==> src/rtl/addr_fifo_if.sv <==
// Bus bundle for addr_fifo: push-source select, push/pop/flush controls and FIFO status.
// The same WIDTH/DEPTH must be given to the interface and to the addr_fifo instance.
interface addr_fifo_if #(
    parameter int unsigned WIDTH = 11,
    parameter int unsigned DEPTH = 4
);
    logic                     enable;
    logic                     select;
    logic                     push;
    logic                     pop;
    logic                     flush;
    logic [WIDTH-1:0]         i1;
    logic [WIDTH-1:0]         i2;
    logic [WIDTH-1:0]         p;
    logic [$clog2(DEPTH):0]   count;
    logic                     full;
    logic                     empty;
    logic                     overflow;
    logic                     underflow;

    modport master (
        output enable, select, push, pop, flush, i1, i2,
        input  p, count, full, empty, overflow, underflow
    );

    modport slave (
        input  enable, select, push, pop, flush, i1, i2,
        output p, count, full, empty, overflow, underflow
    );
endinterface

==> src/rtl/addr_fifo.sv <==
// Show-ahead address FIFO choosing PC (i1) or instruction field (i2) as the push source.
// Sticky overflow/underflow flags exist only when ADDR_FIFO_ERR_FLAGS_EN is defined.
module addr_fifo #(
    parameter int unsigned WIDTH = 11,
    parameter int unsigned DEPTH = 4
) (
    input logic         clk,
    input logic         reset_n,
    addr_fifo_if.slave  bus
);
    localparam int unsigned AW = $clog2(DEPTH);
    localparam int unsigned CW = AW + 1;

    logic [WIDTH-1:0] r_mem [DEPTH];
    logic [AW-1:0]    r_wr_ptr;
    logic [AW-1:0]    r_rd_ptr;
    logic [CW-1:0]    r_count;

    logic             w_full;
    logic             w_empty;
    logic [WIDTH-1:0] w_src;
    logic             w_do_push;
    logic             w_do_pop;

    assign w_full  = (r_count == CW'(DEPTH));
    assign w_empty = (r_count == '0);
    assign w_src   = (bus.enable && !bus.select) ? bus.i2 : bus.i1;

    // A full FIFO still accepts a push when a pop frees the head slot in the same cycle.
    assign w_do_pop  = bus.pop && !w_empty;
    assign w_do_push = bus.push && (!w_full || bus.pop);

    always_ff @(posedge clk) begin
        if (w_do_push && !bus.flush) begin
            r_mem[r_wr_ptr] <= w_src;
        end
    end

    always_ff @(posedge clk or negedge reset_n) begin
        if (!reset_n) begin
            r_wr_ptr <= '0;
            r_rd_ptr <= '0;
            r_count  <= '0;
        end else if (bus.flush) begin
            r_wr_ptr <= '0;
            r_rd_ptr <= '0;
            r_count  <= '0;
        end else begin
            if (w_do_push) begin
                r_wr_ptr <= r_wr_ptr + AW'(1);
            end
            if (w_do_pop) begin
                r_rd_ptr <= r_rd_ptr + AW'(1);
            end
            if (w_do_push && !w_do_pop) begin
                r_count <= r_count + CW'(1);
            end else if (!w_do_push && w_do_pop) begin
                r_count <= r_count - CW'(1);
            end
        end
    end

    assign bus.p     = w_empty ? '0 : r_mem[r_rd_ptr];
    assign bus.count = r_count;
    assign bus.full  = w_full;
    assign bus.empty = w_empty;

`ifdef ADDR_FIFO_ERR_FLAGS_EN
    logic r_overflow;
    logic r_underflow;

    always_ff @(posedge clk or negedge reset_n) begin
        if (!reset_n) begin
            r_overflow  <= 1'b0;
            r_underflow <= 1'b0;
        end else if (bus.flush) begin
            r_overflow  <= 1'b0;
            r_underflow <= 1'b0;
        end else begin
            if (bus.push && w_full && !bus.pop) begin
                r_overflow <= 1'b1;
            end
            if (bus.pop && w_empty) begin
                r_underflow <= 1'b1;
            end
        end
    end

    assign bus.overflow  = r_overflow;
    assign bus.underflow = r_underflow;
`else
    assign bus.overflow  = 1'b0;
    assign bus.underflow = 1'b0;
`endif
endmodule

==> src/flat_wrapper.sv <==
// flat-port wrapper written by rule: the top's interface ports become plain ports
module addr_fifo_flat 
#(
    parameter int unsigned WIDTH = 11,
    parameter int unsigned DEPTH = 4
)
  (clk, reset_n, bus_enable, bus_select, bus_push, bus_pop, bus_flush, bus_i1, bus_i2, bus_p, bus_count, bus_full, bus_empty, bus_overflow, bus_underflow);
  addr_fifo_if #(.WIDTH(WIDTH), .DEPTH(DEPTH)) bus_i ();
  input logic clk;
  input logic reset_n;
  input wire logic [$bits(bus_i.enable)-1:0] bus_enable;
  input wire logic [$bits(bus_i.select)-1:0] bus_select;
  input wire logic [$bits(bus_i.push)-1:0] bus_push;
  input wire logic [$bits(bus_i.pop)-1:0] bus_pop;
  input wire logic [$bits(bus_i.flush)-1:0] bus_flush;
  input wire logic [$bits(bus_i.i1)-1:0] bus_i1;
  input wire logic [$bits(bus_i.i2)-1:0] bus_i2;
  output wire logic [$bits(bus_i.p)-1:0] bus_p;
  output wire logic [$bits(bus_i.count)-1:0] bus_count;
  output wire logic [$bits(bus_i.full)-1:0] bus_full;
  output wire logic [$bits(bus_i.empty)-1:0] bus_empty;
  output wire logic [$bits(bus_i.overflow)-1:0] bus_overflow;
  output wire logic [$bits(bus_i.underflow)-1:0] bus_underflow;
  assign bus_i.enable = bus_enable;
  assign bus_i.select = bus_select;
  assign bus_i.push = bus_push;
  assign bus_i.pop = bus_pop;
  assign bus_i.flush = bus_flush;
  assign bus_i.i1 = bus_i1;
  assign bus_i.i2 = bus_i2;
  assign bus_p = bus_i.p;
  assign bus_count = bus_i.count;
  assign bus_full = bus_i.full;
  assign bus_empty = bus_i.empty;
  assign bus_overflow = bus_i.overflow;
  assign bus_underflow = bus_i.underflow;
  addr_fifo #(.WIDTH(WIDTH), .DEPTH(DEPTH)) u_core (.clk(clk), .reset_n(reset_n), .bus(bus_i));
endmodule
==> config.mk <==
export PLATFORM = ihp-sg13g2
export DESIGN_NAME = addr_fifo_flat
export DESIGN_NICKNAME = d
export VERILOG_FILES = /design/src/rtl/addr_fifo_if.sv /design/src/rtl/addr_fifo.sv /design/src/flat_wrapper.sv
export SDC_FILE = /design/constraint.sdc
export NUM_CORES = 1
export LEC_CHECK = 0
export BUFFER_PORTS_ARGS = -buffer_cell sg13g2_buf_2
export CAP_MARGIN = 5
export CORE_MARGIN = 20
export CORE_UTILIZATION = 60
export CTS_CLUSTER_DIAMETER = 200
export DETAILED_ROUTE_END_ITERATION = 16
export GPL_TIMING_DRIVEN = 0
export PLACE_DENSITY = 0.86
export SYNTH_ARGS = -nofsm -noshare
export SYNTH_HDL_FRONTEND = slang
export SYNTH_SLANG_ARGS = --single-unit
export TNS_END_PERCENT = 5
==> constraint.sdc <==
create_clock -name clk -period 3.4 [get_ports clk]
set_clock_uncertainty 0.15 [all_clocks]
set_input_delay 0 -clock clk [delete_from_list [all_inputs] [get_ports clk]]
set_output_delay 0 -clock clk [all_outputs]
set_load 0.02 [all_outputs]
* Yosys cells after proc, flatten, opt, wreduce, memory -nomap -nowiden
Memory sizes are Yosys's and may differ from the RTL's.
Cells that the tools add are included.
Widths: inputs -> output; s select.
** Storage, ports and cells
- Bits in registers :: 7
- Memory bits (writable) :: 44
- Input port bits :: 29
- Output and inout bits :: 18
- Word-level logic and storage cells :: 37
- Memories :: 1
** Cells by class
- $add $sub $neg :: 4
- Eq/ne operators :: 1
- Muxes and demuxes :: 11
- Reduce and logical (&&, ||, !) cells :: 17
** Memories
- u_core.r_mem :: depth 4, bits a word 11, rd ports 1, clocked after Yosys merged registers in 0, write ports 1, RTL line addr_fifo.sv:14 : logic [WIDTH-1:0] r_mem [DEPTH];
** Operators with widths (number)
- $mux 11 :: 2
- $mux 3 :: 3
- $mux 2 :: 4
- $logic_and 1x1->1 :: 6
- $logic_not 1->1 :: 6
- $add 2x1->2 const B :: 2
- $reduce_bool 2->1 :: 2
- $add 3x1->3 const B :: 1
- $eq 3x3->1 const B :: 1
- $logic_not 3->1 :: 1
- $reduce_bool 3->1 :: 1
- $sub 3x1->3 const B :: 1
- $mux 1 :: 2
- $logic_or 1x1->1 :: 1

* Logic depth before layout (Yosys ltp)
Gate-level depths: netlist of run 1.
- Word-level depth :: 9
- Mapped depth :: 6
- Depth with buffers taken out :: 4

* Worst setup path after synthesis of run 1
OpenSTA, ideal clock, no wires.
- Kind :: register to register
- From :: reg u_core.r_count[0], in the netlist u_core.bus.count[0]
- To :: mem u_core.r_mem[1][10]
- Setup time :: 0.122 ns
- Arrival time :: 1.038 ns
- Required time :: 3.128 ns
- Slack :: 2.090 ns
- Stages on the path, launching flop included :: 7
- Buffers on the path :: 2
- Period minus slack after synthesis :: 1.310 ns
- Cells stage by stage :: dfrbpq_1 > buf_8 > or2_1 > o21ai_1 > or4_2 > buf_8 > mux2_1
** On the way
- Longest elaborated chain between the ends :: 7
** Ends and longest elaborated chain
- start: declaration :: RTL line addr_fifo.sv:17 : logic [CW-1:0] r_count;
- start signal: assignment :: RTL line addr_fifo.sv:56 : r_count <= r_count + CW'(1);
- start signal: assignment :: RTL line addr_fifo.sv:58 : r_count <= r_count - CW'(1);
- $eq 3x3->1 :: RTL line addr_fifo.sv:25 : assign w_full = (r_count == CW'(DEPTH));
- $logic_not 1->1 :: RTL line addr_fifo.sv:31 : assign w_do_push = bus.push && (!w_full || bus.pop);
- $logic_or 1x1->1 :: RTL line addr_fifo.sv:31
- $logic_and 1x1->1 :: RTL line addr_fifo.sv:31
- $logic_and 1x1->1 :: RTL line addr_fifo.sv:34 : if (w_do_push && !bus.flush) begin
- $mux 1 :: RTL line addr_fifo.sv:34
- $mux 1 (implied by the code) :: RTL line addr_fifo.sv:35 : r_mem[r_wr_ptr] <= w_src;
- end: declaration :: RTL line addr_fifo.sv:14
Every way passes these cells.

* Worst setup path in the final report of run 1
- From :: reg u_core.r_count[0], in the netlist u_core.bus.count[0]
- To :: mem u_core.r_mem[1][5]
The elaborated chain is that of the path after synthesis.

==> flow_summary.toml, run 1 <==
[setup_path]
cpPeakStageDelay_ns = 0.24
worstSetupEndpointType = "flip-flop"
critPathLaunch = "u_core.bus.count[0]$_DFFE_PN0P_"
crit_slowest_cell = "buf_1"
cp_top_family = "buffers and inverters"
crit_chain = "buf_8 -> buf_1 -> or2_1 -> o21ai_1 -> or4_2 -> buf_8 -> buf_1 -> mux2_1"
startpoint_type = "flip-flop"
path_buf_inv = 4
reg2reg_from = "u_core.bus.count[0]$_DFFE_PN0P_"
criticalPathCategory = "flip-flop to flip-flop"
worstPathMaxFanout = 8
cp.required_ns = 3.36
worstPathArrival_ns = 1.77

[cells_and_area]
areaGrowthSynthToFinish_pct = 30.3
final_common_cell = "mux2_1"
num-nets-final = 355
layout_common_cells = "mux2_1 (53), dfrbpq_1 (51), buf_2 (46)"
num_antenna_cells = 0
drive_gt1_frac = 0.191
fillers = 244

[grt]
metal2_usage = 0.204
grt_pass1_wl_um = 13600
use_metal3 = 0.113
grt.metal4_usage = 0
antenna_found_initial = 0
grt_max_degree = 9
top_usage_layer = "Metal2"
grt.total_usage = 0.0764
overflow = 0
grt_pass1_vias = 1985

[timing]
finalCriticalPeriod_ns = 1.80
fin_crit_sh = 0.530
setup_viol = 0
rsz0062_at_grt = "no"
drv_fanout = 0
timing.slew.headroom = 0.848
fmax_mhz = 555
tightest_slew_ns = 0.382
setup_ws_ns = 1.60
slew_violations = 0
hold_violations = 0
tns_ns = 0

[floorplan]
rows = 22
core_um2 = 7260
die_x_um = 128
tapCellCount = 0
start_util = 0.639
ioPinCount = 47
die_h_um = 128
die-area_um2 = 16400

[pwr]
pwr-share-clk = 0.145
p_per_area_nw_per_um2 = 261
intPower_w = 0.00131
p_seq_frac = 0.680
ir_drop_uv = 2240
p_leak_nw = 127
sw_frac_of_total = 0.173
pwr-share-comb = 0.174
p_switching_w = 0.000274

[place]
pre_cts_slack_ns = 1.62
gp_congestion = 0.530
dp_hpwl_um = 6180
io_buffers = 43

[cts]
clkSlewWorstSetupHoldPaths_ns = 0.05
clk_latency_ns = 0.23
cts_root_buf = "buf_4"
cts_num_sinks = 51
cts.htree.levels = 3
cts_max_path_buffers = 2
numCtsBuffers = 9
cts.repair.resized = 0
cts_tree = "done"

[route]
wl_um = 8670
avgRoutedWirePerCell_um = 26.3
vias = 1822
firstDrtPassIters = 4
viasPerCell = 5.54
drtIter0Drc = 96
postRouteAntennaNets = 0
drc = 0

[hold_path]
min_path_type = "primary input to flip-flop"
min_from = "bus_flush"

[synthesis]
syn_area_per_cell_um2 = 24.5
ys.warnings.count = 1
synth.distinct_cells = 30
postSynthCellCount = 189
ys_seq_elements = 51
ys_seq_area_frac = 0.539
synth.cell_area_um2 = 4640

[run_status]
outcome = "finished, final reports clean"

[job]
maxCapViolCount = 0
==> cell families (layout without fill, tap and decap cells) <==
logic type | after synthesis | after routing | synth area share
AOI/OAI and AO/OA | 8 | 8 | 0.0168
xor gates and xnor gates | 4 | 4 | 0.0125
buffers and inverters | 16 | 112 | 0.0336
DFF | 51 | 51 | 0.539
muxes | 66 | 66 | 0.306
other | 2 | 46 | 0.00313
and+or+nand+nor | 42 | 42 | 0.0892
==> Yosys cell counts <==
master / n / share of area
nor2b_1: 16 / 0.031
buf_2: 3 / 0.0059
or2_1: 1 / 0.0020
nor4_2: 1 / 0.0047
a221oi_1: 1 / 0.0031
nand3b_1: 2 / 0.0055
o21ai_1: 3 / 0.0059
tielo: 1 / 0.0016
tiehi: 1 / 0.0016
nor2_1: 7 / 0.011
and4_1: 1 / 0.0031
nor3_1: 2 / 0.0039
a21oi_1: 4 / 0.0078
nand3_1: 1 / 0.0020
mux2_1: 53 / 0.21
inv_1: 3 / 0.0035
buf_1: 7 / 0.011
nand4_1: 2 / 0.0047
mux2_2: 2 / 0.0086
nand2b_1: 4 / 0.0078
buf_8: 2 / 0.010
xor2_1: 1 / 0.0031
nor4_1: 2 / 0.0047
xnor2_1: 3 / 0.0094
mux4_1: 11 / 0.090
or2_2: 1 / 0.0023
and3_1: 1 / 0.0027
or4_2: 1 / 0.0035
buf_4: 1 / 0.0031
dfrbpq_1: 51 / 0.54
==> worst paths after layout <==
path / endpoint / slack, ns / cells past startpoint
min reg2reg: u_core.r_mem[3][7]$_DFFE_PP_ / 0.17 / 1
min: u_core.bus.count[2]$_DFFE_PN0P_ / 0.17 / 3
min in group asynchronous: u_core.bus.count[2]$_DFFE_PN0P_ / 0.24 / 2
max reg2reg: u_core.r_mem[1][5]$_DFFE_PP_ / 1.60 / 8
max: u_core.r_mem[1][5]$_DFFE_PP_ / 1.60 / 8
max in group asynchronous: u_core.r_rd_ptr[0]$_DFFE_PN0P_ / 2.84 / 2
==> state kept, by name, summed over array words and instances (netlist names) <==
signal            cells
u_core.r_mem         44
u_core.bus.count      3
u_core.r_rd_ptr       2
u_core.r_wr_ptr       2
==> routing by layer <==
metal	routed length [um]	part of all wire
Metal5	0	0
Metal3	3680	0.42
Metal4	138	0.016
Metal2	4850	0.56
==> area by class of cell <==
type / instances / area [um2] / area share
plain buffers: 13 / 140 / 0.0231
tie cells: 46 / 334 / 0.0552
repair buffers: 82 / 927 / 0.153
inverters: 3 / 16.3 / 0.00270
clock buffers: 9 / 131 / 0.0216
clock inverters: 5 / 27.2 / 0.00450
multi-input cells: 120 / 1970 / 0.326
flip-flops and latches: 51 / 2500 / 0.413
==> worst min-delay path, cell delays in order <==
cell and delay, ns:
dlygate4sd3_1 0.35, buf_1 0.10, nor4_1 0.06
==> power by group through the flow <==
stage                     Clock [W]  Combinational, W  Sequential, W
after floorplan                   0          0.000197        0.00106
after global placement            0          0.000239        0.00108
after detailed placement          0          0.000250        0.00109
after CTS                  0.000236          0.000274        0.00107
after global routing       0.000255          0.000295        0.00109
final                      0.000230          0.000275        0.00107
==> stage by stage <==
step	cell area, um2	power [W]	utilization	hold WS, ns	std cells
CTS	6040	0.00158	0.832	0.151	329
floorplan	4960	0.00126	-	-0.0530	233
detailed placement	5430	0.00134	0.747	0.0369	287
global placement	5350	0.00132	0.736	0.0998	276
finish	6040	0.00158	0.832	0.166	329
global route	6040	0.00163	0.832	0.150	329
==> what timing repair did <==
item	CTS	global route
hold buffers	28	0
setup buffers	0	0
endpoints found under the hold margin	55	0
No activity file was read; power rests on OpenSTA's default activity.
==> run 2: changes to the inputs <==
--- a/config.mk
+++ b/config.mk
@@ -8,11 +8,11 @@
 export BUFFER_PORTS_ARGS = -buffer_cell sg13g2_buf_2
 export CAP_MARGIN = 5
 export CORE_MARGIN = 20
-export CORE_UTILIZATION = 60
+export CORE_UTILIZATION = 51
 export CTS_CLUSTER_DIAMETER = 200
 export DETAILED_ROUTE_END_ITERATION = 16
 export GPL_TIMING_DRIVEN = 0
-export PLACE_DENSITY = 0.86
+export PLACE_DENSITY = 0.77
 export SYNTH_ARGS = -nofsm -noshare
 export SYNTH_HDL_FRONTEND = slang
 export SYNTH_SLANG_ARGS = --single-unit
==> constraint.sdc (replaced) <==
create_clock -name clk -period 1.64 [get_ports clk]
set_clock_uncertainty 0.15 [all_clocks]
set_input_delay 0 -clock clk [delete_from_list [all_inputs] [get_ports clk]]
set_output_delay 0 -clock clk [all_outputs]
set_load 0.02 [all_outputs]
==> run 2 against run 1 <==
  * Register-to-register slack got worse by 1.5 ns
  * Setup slack lost 1.5 ns
  * Critical path depth is 2 lower
  * Utilization decreased by 12 points
  * Sequential cell count unchanged
  * First-iteration DRC count down 9.4%
  * Global-route usage is 0.66 points lower
  * Highest routed layer unchanged
  * Via count is 1.5% lower
  * Combinational power up 110%
==> flow_summary.toml, run 2 (same netlist as run 1, synthesis figures left out) <==
[job]
maxCapViolCount = 0

[route]
viasPerCell = 5.41
firstDrtPassIters = 4
drtIter0Drc = 87
postRouteAntennaNets = 0
drc = 0
vias = 1795
wl_um = 8800
avgRoutedWirePerCell_um = 26.5

[cts]
cts_root_buf = "buf_4"
cts_tree = "done"
cts_num_sinks = 51
clk_latency_ns = 0.24
cts.htree.levels = 3
cts_max_path_buffers = 2
clkSlewWorstSetupHoldPaths_ns = 0.05
numCtsBuffers = 9

[cells_and_area]
areaGrowthSynthToFinish_pct = 31.6
fillers = 362
layout_common_cells = "mux2_1 (53), dfrbpq_1 (51), buf_2 (49)"
largest_reg_flops = 44
final_common_cell = "mux2_1"
num-nets-final = 358
drive_gt1_frac = 0.214
num_antenna_cells = 0
largest-register = "u_core.r_mem"

[pwr]
p_leak_nw = 206
intPower_w = 0.00271
pwr-share-comb = 0.175
power_w = 0.00329
pwr-share-clk = 0.151
p_switching_w = 0.000582
p_seq_frac = 0.674
p_per_area_nw_per_um2 = 539
ir_drop_uv = 3720
sw_frac_of_total = 0.177

[setup_path]
r2r_setup_slack_ns = 0.10
worstPathMaxFanout = 8
worstSetupEndpointType = "output port"
startpoint_type = "flip-flop"
worstPathArrival_ns = 1.41
cp.required_ns = 1.49
criticalPathCategory = "flip-flop to output port"

[floorplan]
start_util = 0.538
die-area_um2 = 18300
tapCellCount = 0
ioPinCount = 47
core_um2 = 8620
die_x_um = 135
rows = 24
die_h_um = 135

[timing]
slew_violations = 0
drv_fanout = 0
timing.slew.headroom = 0.885
holdWs_ns = 0.170
tns_ns = 0
setup_viol = 0
finalCriticalPeriod_ns = 1.56
fin_crit_sh = 0.953
fmax_mhz = 640
hold_violations = 0
tightest_slew_ns = 0.289

[grt]
antenna_found_initial = 0
grt_pass1_wl_um = 13600
overflow = 0
grt.total_usage = 0.0698
grt_pass1_vias = 1953
grt_max_degree = 9

[place]
dp_hpwl_um = 6420
gp_congestion = 0.527
io_buffers = 43

[hold_path]
min_path_type = "primary input to flip-flop"

[run_status]
outcome = "finished, final reports clean"
-- run 2: cell types whose count changed in the layout (fill, tap and decap cells not counted), sizes merged --
| cell | delta |
|---|---|
| buf | +3 |
-- run 2: cell type report --
| cell class | instances | area, um2 | area share |
|---|---|---|---|
| multi-input combinational | 120 | 1980 | 0.324 |
| timing repair buffer | 85 | 983 | 0.161 |
| clock inverter | 5 | 27.2 | 0.00446 |
| inverter | 3 | 16.3 | 0.00267 |
| tie | 46 | 334 | 0.0547 |
| sequential | 51 | 2500 | 0.409 |
| buffer | 13 | 140 | 0.0229 |
| clock buffer | 9 | 131 | 0.0214 |
-- run 2: power groups by stage --
stage                     Sequential (W)  Combinational [W]  Clock (W)
final                            0.00222           0.000577   0.000496
after detailed placement         0.00225           0.000522          0
after global placement           0.00224           0.000497          0
after CTS                        0.00222           0.000574   0.000498
after global routing             0.00224           0.000621   0.000538
after floorplan                  0.00220           0.000408          0
-- run 2: critical path, cell delays in order (launching register included) --
cell and delay (ns):
dfrbpq_1 0.18, buf_1 0.18, buf_2 0.19, buf_4 0.19, mux4_1 0.24, nor2b_1 0.08, buf_2 0.10
-- run 2: final timing paths --
path,startpoint,depth (start not counted),end
setup / recovery,u_core.r_rd_ptr[0]$_DFFE_PN0P_,6,bus_p[6]
hold / removal,bus_flush,3,u_core.bus.count[2]$_DFFE_PN0P_
setup reg to reg,u_core.bus.count[0]$_DFFE_PN0P_,8,u_core.r_mem[3][1]$_DFFE_PP_
hold reg to reg,u_core.r_mem[3][2]$_DFFE_PP_,1,u_core.r_mem[3][2]$_DFFE_PP_
max in group asynchronous,reset_n,2,u_core.bus.count[0]$_DFFE_PN0P_
min in group asynchronous,reset_n,2,u_core.r_wr_ptr[0]$_DFFE_PN0P_
-- run 2: what timing repair did --
item / in CTS / in global routing
setup endpoints to repair: 40 / 40
hold buffers: 28 / 0
pin swaps: 1 / 3
hold endpoints to repair: 56 / 0
setup buffers: 1 / 2
resized for setup: 6 / 6
-- run 2: layer usage --
metal   wire, um  share of wire  track usage
Metal2      4900           0.56        0.177
Metal3      3830           0.44        0.111
Metal4        72         0.0082            0
Metal5         0              0            0
-- run 2: metrics by stage --
step | cell area, um2 | setup slack, ns | instances | util
floorplan | 4960 | 0.330 | 233 | -
finish | 6110 | 0.0773 | 332 | 0.708
global route | 6110 | -0.00305 | 332 | 0.708
CTS | 6070 | -0.00741 | 330 | 0.704
detailed placement | 5430 | -0.156 | 287 | 0.630
global placement | 5350 | 0.292 | 276 | 0.620
==> run 3: changes to the inputs <==
--- a/config.mk
+++ b/config.mk
@@ -7,7 +7,6 @@
 export LEC_CHECK = 0
 export BUFFER_PORTS_ARGS = -buffer_cell sg13g2_buf_2
 export CAP_MARGIN = 5
-export CORE_MARGIN = 20
 export CORE_UTILIZATION = 51
 export CTS_CLUSTER_DIAMETER = 200
 export DETAILED_ROUTE_END_ITERATION = 16
==> run 3 against run 2 <==
  * Maximum frequency down 2.2%
  * Register-to-register slack worse by 0.06 ns
  * First-iteration DRC count up 1.1%
  * Global-route usage up 0.14 points
  * Power down 0.25%
  * Final cell count up 2.1%
  * Non-clock buffer count up 7
  * Setup slack worse by 0.036 ns
  * Combinational power up 1%
  * Sequential cell count unchanged
  * Clock-buffer cell count unchanged
  * Routed wire length down 1.6%
==> flow_summary.toml, run 3 (same netlist as run 1, synthesis figures left out) <==
[setup_path]
crit_chain = "buf_8 -> buf_8 -> or2_1 -> o21ai_1 -> buf_1 -> buf_1 -> buf_1 -> buf_1 -> buf_1 -> buf_1 -> buf_1 -> nor2_1 -> o21ai_1"
criticalPathCategory = "flip-flop to flip-flop"
cpPeakStageDelay_ns = 0.20
cp_top_family = "buffers and inverters"
reg2reg_from = "u_core.bus.count[0]$_DFFE_PN0P_"
r2r_cells = 13
startpoint_type = "flip-flop"
worstPathArrival_ns = 1.55
cp_common_cell = "buf_1"
r2r_setup_slack_ns = 0.04
path_buf_inv = 9
cp.required_ns = 1.59
worstPathMaxFanout = 8
r2r-end = "u_core.r_wr_ptr[1]$_DFFE_PN0P_"
worstSetupEndpointType = "flip-flop"
crit_slowest_cell = "dfrbpq_2"

[cts]
numCtsBuffers = 9
cts_tree = "done"
clkSlewWorstSetupHoldPaths_ns = 0.05
cts_max_path_buffers = 2
cts_root_buf = "buf_4"
clk_latency_ns = 0.23
cts.htree.levels = 3
cts_num_sinks = 51

[route]
vias = 1854
wl_um = 8660
firstDrtPassIters = 4
drc = 0
avgRoutedWirePerCell_um = 25.5
postRouteAntennaNets = 0
drtIter0Drc = 88
viasPerCell = 5.47

[cells_and_area]
final_common_cell = "mux2_1"
drive_gt1_frac = 0.212
num-nets-final = 365
areaGrowthSynthToFinish_pct = 32.9
fin_util = 0.715
layout_common_cells = "mux2_1 (53), buf_2 (50), dfrbpq_1 (50)"
largest-register = "u_core.r_mem"
num_antenna_cells = 0
design_area_um2 = 6160
largest_reg_flops = 44

[hold_path]
min_path_type = "primary input to flip-flop"
min_from = "bus_flush"
holdPathStages = 3
hold-path-endpoint = "u_core.bus.count[1]$_DFFE_PN0P_"

[timing]
drv_fanout = 0
tns_ns = 0
timing.slew.headroom = 0.887
fin_crit_sh = 0.975
holdWs_ns = 0.151
slew_violations = 0
fmax_mhz = 626
tightest_slew_ns = 0.284
setup_viol = 0
finalCriticalPeriod_ns = 1.60
hold_violations = 0
rsz0062_at_grt = "yes"

[floorplan]
die-area_um2 = 17000
tapCellCount = 0
die_h_um = 130
start_util = 0.538
rows = 24
ioPinCount = 47
core_um2 = 8620
die_x_um = 130

[pwr]
sw_frac_of_total = 0.173
ir_drop_uv = 3970
p_per_area_nw_per_um2 = 533
intPower_w = 0.00272
pwr-share-comb = 0.177
power_w = 0.00329
p_seq_frac = 0.675
pwr-share-clk = 0.148
p_switching_w = 0.000570
p_leak_nw = 203

[grt]
grt_max_degree = 9
antenna_found_initial = 0
grt_pass1_vias = 1999
grt.total_usage = 0.0712
grt_pass1_wl_um = 13300
overflow = 0

[run_status]
outcome = "finished, final reports clean"

[place]
dp_hpwl_um = 6090
gp_congestion = 0.502
place_area_um2 = 5430
io_buffers = 43

[job]
maxCapViolCount = 0
==> run 3: cell count changes in the layout (fill, tap and decap cells not counted), sizes merged <==
cell and delta:
buf +7
==> run 3: worst reg2reg max path, delay by kind of cell, from the launching register on <==
family	cells	stage delay [ns]
flip-flops	1	0.20
AND/OR/NAND/NOR	2	0.16
AO/OA/AOI/OAI	2	0.29
buffers and inverters	9	0.67
==> run 3: worst max path at each step <==
stage                                          from                        endpoint  slack, ns  cells past startpoint
floorplan           u_core.bus.count[0]$_DFFE_PN0P_   u_core.r_mem[1][10]$_DFFE_PP_       0.33                      6
global placement    u_core.bus.count[1]$_DFFE_PN0P_    u_core.r_mem[3][3]$_DFFE_PP_       0.29                      5
detailed placement  u_core.bus.count[0]$_DFFE_PN0P_    u_core.r_mem[1][7]$_DFFE_PP_      -0.17                      8
CTS                 u_core.bus.count[0]$_DFFE_PN0P_    u_core.r_mem[1][7]$_DFFE_PP_      0.009                      8
global route        u_core.bus.count[0]$_DFFE_PN0P_  u_core.r_wr_ptr[1]$_DFFE_PN0P_      -0.06                     13
finish              u_core.bus.count[0]$_DFFE_PN0P_  u_core.r_wr_ptr[1]$_DFFE_PN0P_       0.04                     13
==> run 3: power groups by stage <==
stage	clock (W)	combinational [W]	sequential, W
after floorplan	0	0.000408	0.00220
after global placement	0	0.000496	0.00224
after detailed placement	0	0.000518	0.00224
after CTS	0.000497	0.000571	0.00222
after global routing	0.000537	0.000631	0.00224
final	0.000485	0.000583	0.00222
==> run 3: repair_timing <==
| item | CTS | global route |
|---|---|---|
| hold buffers | 29 | 0 |
| setup buffers | 2 | 8 |
| pin swaps | 1 | 5 |
| endpoints found under the setup margin | 40 | 36 |
| resized for setup | 6 | 7 |
| endpoints found under the hold margin | 57 | 0 |
==> run 3: area by class of cell <==
cell class | count | area [um2]
Clock inverter | 5 | 27.2
Fill cell | 361 | 2460
Tie cell | 46 | 334
Buffer | 13 | 140
Multi-Input combinational cell | 120 | 1980
Inverter | 3 | 16.3
Timing Repair Buffer | 92 | 1040
Clock buffer | 9 | 131
Sequential cell | 51 | 2500
==> run 3: per-stage QoR <==
step	std cells	worst slack (ns)
final	339	0.0418
after detailed placement	287	-0.167
after floorplan	233	0.330
after global placement	276	0.295
after CTS	332	0.00906
after global routing	339	-0.0624
==> run 3: metal layers <==
metal / share of wire / global-route usage / wire length (um) / vias up
Metal2: 0.56 / 0.188 / 4880 / 851
Metal5: 0 / 0 / 0 / -
Metal1: - / - / - / 983
Metal3: 0.42 / 0.107 / 3660 / 20
Metal4: 0.013 / 0 / 111 / 0
